<file path="src/rtl/sys_pkg.sv">
// Shared constants, types and distance helper for the hall call dispatcher.
package sys_pkg;
    localparam int NUM_FLOORS = 8;
    localparam int FLOOR_W    = 3;

    typedef enum logic {
        IDLE     = 1'b0,
        ASSIGNED = 1'b1
    } elev_state_e;

    typedef struct packed {
        logic [FLOOR_W-1:0] floor;
        logic               dir_up;
    } call_t;

    // Unsigned |a - b| with one extra bit so the subtraction never wraps.
    function automatic logic [FLOOR_W:0] floor_dist(input logic [FLOOR_W-1:0] a,
                                                   input logic [FLOOR_W-1:0] b);
        logic [FLOOR_W:0] a_ext;
        logic [FLOOR_W:0] b_ext;
        a_ext = {1'b0, a};
        b_ext = {1'b0, b};
        return (a_ext >= b_ext) ? (a_ext - b_ext) : (b_ext - a_ext);
    endfunction
endpackage

</file>
<file path="src/rtl/nearest_call_finder.sv">
// Combinational search for the candidate call closest to one elevator.
module nearest_call_finder
    import sys_pkg::*;
(
    input  logic [FLOOR_W-1:0]    location,
    input  logic [NUM_FLOORS-1:0] up_mask,
    input  logic [NUM_FLOORS-1:0] down_mask,
    output logic                  found,
    output call_t                 best
);

    logic [FLOOR_W:0]   best_dist_s;
    logic [FLOOR_W:0]   dist_s;
    logic [FLOOR_W-1:0] idx_s;

    // Scan low to high, up before down; strict '<' keeps the earliest entry on a tie.
    always_comb begin
        found       = 1'b0;
        best        = '0;
        best_dist_s = '0;
        dist_s      = '0;
        idx_s       = '0;
        for (int i = 0; i < NUM_FLOORS; i++) begin
            idx_s  = FLOOR_W'(i);
            dist_s = floor_dist(location, idx_s);
            if (up_mask[i] && (!found || (dist_s < best_dist_s))) begin
                found       = 1'b1;
                best.floor  = idx_s;
                best.dir_up = 1'b1;
                best_dist_s = dist_s;
            end
            if (down_mask[i] && (!found || (dist_s < best_dist_s))) begin
                found       = 1'b1;
                best.floor  = idx_s;
                best.dir_up = 1'b0;
                best_dist_s = dist_s;
            end
        end
    end

endmodule

</file>
<file path="src/rtl/hall_call_dispatcher.sv">
// Latches hall calls, hands each one to a free elevator and retires it on arrival.
module hall_call_dispatcher
    import sys_pkg::*;
(
    input  logic                    clk,
    input  logic                    rst_n,
    input  logic [NUM_FLOORS-1:0]   up_call,
    input  logic [NUM_FLOORS-1:0]   down_call,
    input  logic [2*FLOOR_W-1:0]    elevators_location,
    input  logic [1:0]              doors_status,
    output logic [2*FLOOR_W-1:0]    target_floor,
    output logic [1:0]              target_valid,
    output logic [NUM_FLOORS-1:0]   pending_up,
    output logic [NUM_FLOORS-1:0]   pending_down
);

    // No up button on the top floor, no down button on the ground floor.
    localparam logic [NUM_FLOORS-1:0] UP_VALID   = ~(NUM_FLOORS'(1) << (NUM_FLOORS - 1));
    localparam logic [NUM_FLOORS-1:0] DOWN_VALID = ~NUM_FLOORS'(1);

    logic [NUM_FLOORS-1:0] pending_up_q,    pending_up_d;
    logic [NUM_FLOORS-1:0] pending_down_q,  pending_down_d;
    logic [NUM_FLOORS-1:0] assigned_up_q,   assigned_up_d;
    logic [NUM_FLOORS-1:0] assigned_down_q, assigned_down_d;
    elev_state_e           state_q  [2];
    elev_state_e           state_d  [2];
    logic [FLOOR_W-1:0]    target_q [2];
    logic [FLOOR_W-1:0]    target_d [2];
    logic                  dir_up_q [2];
    logic                  dir_up_d [2];

    logic [FLOOR_W-1:0]    loc_s    [2];
    logic                  loc_ok_s [2];
    logic                  clear_s  [2];
    logic                  found_s  [2];
    call_t                 best_s   [2];
    logic                  grant_s  [2];
    logic                  grant_e1_s;
    logic                  grant_e2_s;
    logic [NUM_FLOORS-1:0] cand_up_s;
    logic [NUM_FLOORS-1:0] cand_down_s;
    logic [NUM_FLOORS-1:0] grant_up_s;
    logic [NUM_FLOORS-1:0] grant_down_s;
    logic [NUM_FLOORS-1:0] clr_up_s;
    logic [NUM_FLOORS-1:0] clr_down_s;

    assign cand_up_s   = pending_up_q   & ~assigned_up_q;
    assign cand_down_s = pending_down_q & ~assigned_down_q;

    // Per-elevator location decode and arrival detection (door bit 0 means open).
    always_comb begin
        for (int e = 0; e < 2; e++) begin
            loc_s[e]    = elevators_location[e*FLOOR_W +: FLOOR_W];
            loc_ok_s[e] = ({1'b0, loc_s[e]} < (FLOOR_W+1)'(NUM_FLOORS));
            clear_s[e]  = (state_q[e] == ASSIGNED) && loc_ok_s[e] &&
                          (loc_s[e] == target_q[e]) && !doors_status[e];
        end
    end

    nearest_call_finder u_finder_e1 (
        .location  (loc_s[0]),
        .up_mask   (cand_up_s),
        .down_mask (cand_down_s),
        .found     (found_s[0]),
        .best      (best_s[0])
    );

    nearest_call_finder u_finder_e2 (
        .location  (loc_s[1]),
        .up_mask   (cand_up_s),
        .down_mask (cand_down_s),
        .found     (found_s[1]),
        .best      (best_s[1])
    );

    // E1 has priority, so a single call can never reach both elevators in one cycle.
    assign grant_e1_s = (state_q[0] == IDLE) && loc_ok_s[0] && found_s[0];
    assign grant_e2_s = !grant_e1_s && (state_q[1] == IDLE) && loc_ok_s[1] && found_s[1];
    assign grant_s[0] = grant_e1_s;
    assign grant_s[1] = grant_e2_s;

    // Elevator FSM next state and target capture.
    always_comb begin
        for (int e = 0; e < 2; e++) begin
            state_d[e]  = state_q[e];
            target_d[e] = target_q[e];
            dir_up_d[e] = dir_up_q[e];
            case (state_q[e])
                IDLE: begin
                    if (grant_s[e]) begin
                        state_d[e]  = ASSIGNED;
                        target_d[e] = best_s[e].floor;
                        dir_up_d[e] = best_s[e].dir_up;
                    end else begin
                        state_d[e]  = IDLE;
                    end
                end
                ASSIGNED: begin
                    if (clear_s[e]) begin
                        state_d[e] = IDLE;
                    end else begin
                        state_d[e] = ASSIGNED;
                    end
                end
                default: state_d[e] = IDLE;
            endcase
        end
    end

    // Call bookkeeping; a clear overrides a simultaneous press of the same call.
    always_comb begin
        grant_up_s   = '0;
        grant_down_s = '0;
        clr_up_s     = '0;
        clr_down_s   = '0;
        for (int e = 0; e < 2; e++) begin
            if (grant_s[e]) begin
                if (best_s[e].dir_up) begin
                    grant_up_s[best_s[e].floor] = 1'b1;
                end else begin
                    grant_down_s[best_s[e].floor] = 1'b1;
                end
            end
            if (clear_s[e]) begin
                if (dir_up_q[e]) begin
                    clr_up_s[target_q[e]] = 1'b1;
                end else begin
                    clr_down_s[target_q[e]] = 1'b1;
                end
            end
        end
        pending_up_d    = (pending_up_q   | (up_call   & UP_VALID))   & ~clr_up_s;
        pending_down_d  = (pending_down_q | (down_call & DOWN_VALID)) & ~clr_down_s;
        assigned_up_d   = (assigned_up_q   | grant_up_s)   & ~clr_up_s;
        assigned_down_d = (assigned_down_q | grant_down_s) & ~clr_down_s;
    end

    // State registers; reset drops every call, assignment and target at once.
    always_ff @(posedge clk or negedge rst_n) begin
        if (!rst_n) begin
            pending_up_q    <= '0;
            pending_down_q  <= '0;
            assigned_up_q   <= '0;
            assigned_down_q <= '0;
            for (int e = 0; e < 2; e++) begin
                state_q[e]  <= IDLE;
                target_q[e] <= '0;
                dir_up_q[e] <= 1'b0;
            end
        end else begin
            pending_up_q    <= pending_up_d;
            pending_down_q  <= pending_down_d;
            assigned_up_q   <= assigned_up_d;
            assigned_down_q <= assigned_down_d;
            for (int e = 0; e < 2; e++) begin
                state_q[e]  <= state_d[e];
                target_q[e] <= target_d[e];
                dir_up_q[e] <= dir_up_d[e];
            end
        end
    end

    assign target_floor = {target_q[1], target_q[0]};
    assign target_valid = {(state_q[1] == ASSIGNED), (state_q[0] == ASSIGNED)};
    assign pending_up   = pending_up_q;
    assign pending_down = pending_down_q;

endmodule

</file>
<file path="config.mk">
export PLATFORM = asap7
export DESIGN_NAME = hall_call_dispatcher
export DESIGN_NICKNAME = d
export VERILOG_FILES = /design/src/rtl/sys_pkg.sv /design/src/rtl/nearest_call_finder.sv /design/src/rtl/hall_call_dispatcher.sv
export SDC_FILE = /design/constraint.sdc
export NUM_CORES = 1
export LEC_CHECK = 0
export BUFFER_PORTS_ARGS = -buffer_cell BUFx4_ASAP7_75t_R
export CORE_UTILIZATION = 28
export CORNER = BC
export DETAILED_ROUTE_END_ITERATION = 8
export PLACE_DENSITY = 0.5
export REMOVE_ABC_BUFFERS = 1
export SLEW_MARGIN = 15
export SYNTH_ARGS = -nofsm -noshare
export SYNTH_HDL_FRONTEND = slang
export SYNTH_SLANG_ARGS = --single-unit
export TNS_END_PERCENT = 20
</file>
<file path="constraint.sdc">
# times in ps, capacitances in fF
create_clock -name clk -period 1470 [get_ports clk]
set_input_delay 73.5 -clock clk [delete_from_list [all_inputs] [get_ports clk]]
set_output_delay 73.5 -clock clk [all_outputs]
set_load 2 [all_outputs]
</file>
==> results.toml <==
[clock_network]
holdBufCountCts = 0
cts_resized = 0
cts_max_level = 2
cts.sinks = 42
cts_root_buffer = "BUFx4"
cts_setup_buffers = 0
cts-buffers-inserted = 5
clk_pin_slew_ps = 19
cts_max_path_buffers = 2
clock_latency_ps = 43
cts_tree = "built"

[synth]
ys_warn_count = 1
synth_ff_type = "DFFASRHQNx1"
synth_cell_types = 53
ys_ff_latch = 42
synth_top_area_frac = 0.2251
syn_avg_cell_area_um2 = 0.1203
synth_cells = 588
yosysTopAreaCell = "DFFASRHQNx1"
synth.area.top_cells = "DFFASRHQNx1 (23%), OA21x2 (7.6%), AND2x2 (5.9%)"
synth_area_um2 = 70.73
ys_seq_area_frac = 0.2251
async_flop_share = 1.000

[critical_path]
critical_path_buf_inv_count = 1
cpLargestDelayFamily = "compound AO/OA/AOI/OAI gates"
cp-end-kind = "register"
max_stage_delay_ps = 51
required_ps = 1499
crit_top_cell = "AO21x1"
cp_max_fo = 13
cp_slowest_cell = "DFFASRHQNx1"
worstPathArrival_ps = 612
path_class = "register to register"
cp_cell_sequence = "INVx2 -> AO22x1 -> AO21x1 -> AO21x1 -> OA21x2 -> AO21x1 -> AO221x1 -> OR3x1 -> AND3x1 -> AND2x2 -> OR4x1 -> AO221x1 -> AO32x1 -> NAND2x2 -> AOI211x1 -> NAND2x1 -> AO32x1 -> AND4x1 -> OA21x2"
critPathLaunchType = "register"

[detailed_routing]
postRouteAntennaNets = 0
first_iter_violations = 142
dr.pass1.iters = 4
viasPerCell = 7.834
wl_per_cell_um = 2.508
post-route-drc-count = 0
totalWireLength_um = 1931
num_vias = 6032

[sta]
finalSetupTns_ps = 0
worst_slew_pin_slew_ps = 119.9
setup_viol = 0
finalHoldViolCount = 0
period_needed_ps = 582.4
rsz0062_at_grt = "no"
drv_slew = 0
clock.fmax_mhz = 1717
relSlewSlack = 0.6252
finalCritPeriodShare = 0.3962
finClkSkew_ps = 4.036

[layout]
nNetsFinal = 680
drive_gt1_frac = 0.3425
n_antenna_cell = 0
fillers = 1198
area_delta_synth_final_pct = 11.03

[floorplanning]
start_util = 0.2855
core_area_um2 = 247.8
die_y_um = 17.89
die_area_um2 = 320.2
die_w_um = 17.89
rows = 58
io_pins = 50

[global_routing]
grt_pass1_wl_um = 2963
grt_pass1_vias = 5369
grt_usage = 0.07214
grt_max_degree = 43
overflow = 0

[placed_design]
io_buffers = 47
dp_hpwl_um = 1561
place_congestion = 0.5599

[run_status]
status = "completed"

[min_path]
hold_path_class = "register to register"

[job]
drv_cap = 0
## routing by layer
metal | global-route usage | routed length (um) | vias to the layer above
M6 | 0 | 0 | 0
M4 | 0.01108 | 135 | 43
M7 | 0 | 0 | -
M2 | 0.1781 | 804 | 3417
M3 | 0.1478 | 956 | 344
M5 | 0.01208 | 34 | 0
M1 | - | - | 2228
## flip-flops by register name, summed over array words and instances (netlist names)
| signal | count |
|---|---|
| target_floor | 6 |
| pending_down | 8 |
| assigned_up_q | 8 |
| dir_up_q | 2 |
| assigned_down_q | 8 |
| target_valid | 2 |
| pending_up | 8 |
## area by class of cell
cell class | instances | area, um^2 | share of cell area
Tie cell | 42 | 1.837 | 0.02339
Tap cell | 116 | 3.383 | 0.04307
Timing Repair Buffer | 47 | 4.797 | 0.06108
Inverter | 57 | 2.697 | 0.03435
Clock inverter | 1 | 0.07290 | 0.0009283
Clock buffer | 6 | 0.6853 | 0.008726
Multi-Input combinational cell | 459 | 49.13 | 0.6257
Sequential cell | 42 | 15.92 | 0.2027
## through the flow
stage               area (um^2)    util  hold WS, ps  worst slack [ps]  std cells
global route              78.53  0.3169        40.15             873.8        770
floorplan                 69.59       -        38.72             951.1        600
detailed placement        77.77  0.3139        40.08             871.2        763
CTS                       78.53  0.3169        40.21             894.1        770
finish                    78.53  0.3169        40.27             887.6        770
global placement          77.77  0.3139        40.05             872.5        763
## synth_stat cells, types with 17 or more instances
cell type,count
OA21x2,53
INVx1,51
AND2x2,48
AO21x1,44
NAND2x1,43
DFFASRHQNx1,42
AND3x1,35
OAI21x1,26
NOR2x1,25
AOI21x1,22
AOI22x1,19
AND4x1,17
## logic make-up after synthesis
family	Yosys count	synth area share
AO/OA/AOI/OAI	228	0.3791
XOR/XNOR	8	0.01814
buffers and inverters	86	0.07957
flip-flops	42	0.2251
other	1	0.0006184
AND/OR/NAND/NOR	223	0.2975
## worst register-to-register path: cells and delay by family, from the launching register on
kind / cells / stage delay (ps)
flops: 1 / 51
buf+inv: 1 / 13
compound gates: 11 / 328
simple gates: 7 / 177
## cell usage in the layout (no fill, tap or decap), types with 3 or more instances in the layout
cell         synthesis  layout
OA21x2              53      53
BUFx4                1      52
INVx1               51      51
AND2x2              48      48
AO21x1              44      44
NAND2x1             43      43
DFFASRHQNx1         42      42
TIEHIx1              1      42
AND3x1              35      35
OAI21x1             26      26
NOR2x1              25      25
AOI21x1             22      22
AOI22x1             19      19
AND4x1              17      17
OR3x1               16      16
AO32x1              16      16
OA211x2             13      13
OR2x2               12      12
AO221x1              7       7
OR4x1                7       7
XNOR2x2              5       5
AO22x1               4       4
OA31x2               4       4
OA22x2               4       4
OR3x2                4       4
AOI211x1             3       3
NAND3x1              3       3
XOR2x2               3       3
OA33x2               3       3
## final timing paths
kind                       slack (ps)  cells past startpoint                            to                      start
max in group asynchronous        1404                      1  assigned_down_q[0]$_DFF_PN0_                      rst_n
hold reg to reg                    40                      1       pending_up[7]$_DFF_PN0_    pending_up[7]$_DFF_PN0_
setup reg to reg                  888                     19    assigned_up_q[0]$_DFF_PN0_  pending_down[2]$_DFF_PN0_
hold / removal                     40                      1       pending_up[7]$_DFF_PN0_    pending_up[7]$_DFF_PN0_
setup / recovery                  888                     19    assigned_up_q[0]$_DFF_PN0_  pending_down[2]$_DFF_PN0_
min in group asynchronous          41                      1       pending_up[6]$_DFF_PN0_                      rst_n
Power is not shown: default switching activity piles up to over one toggle a cycle in this logic, so the estimate is an artifact.
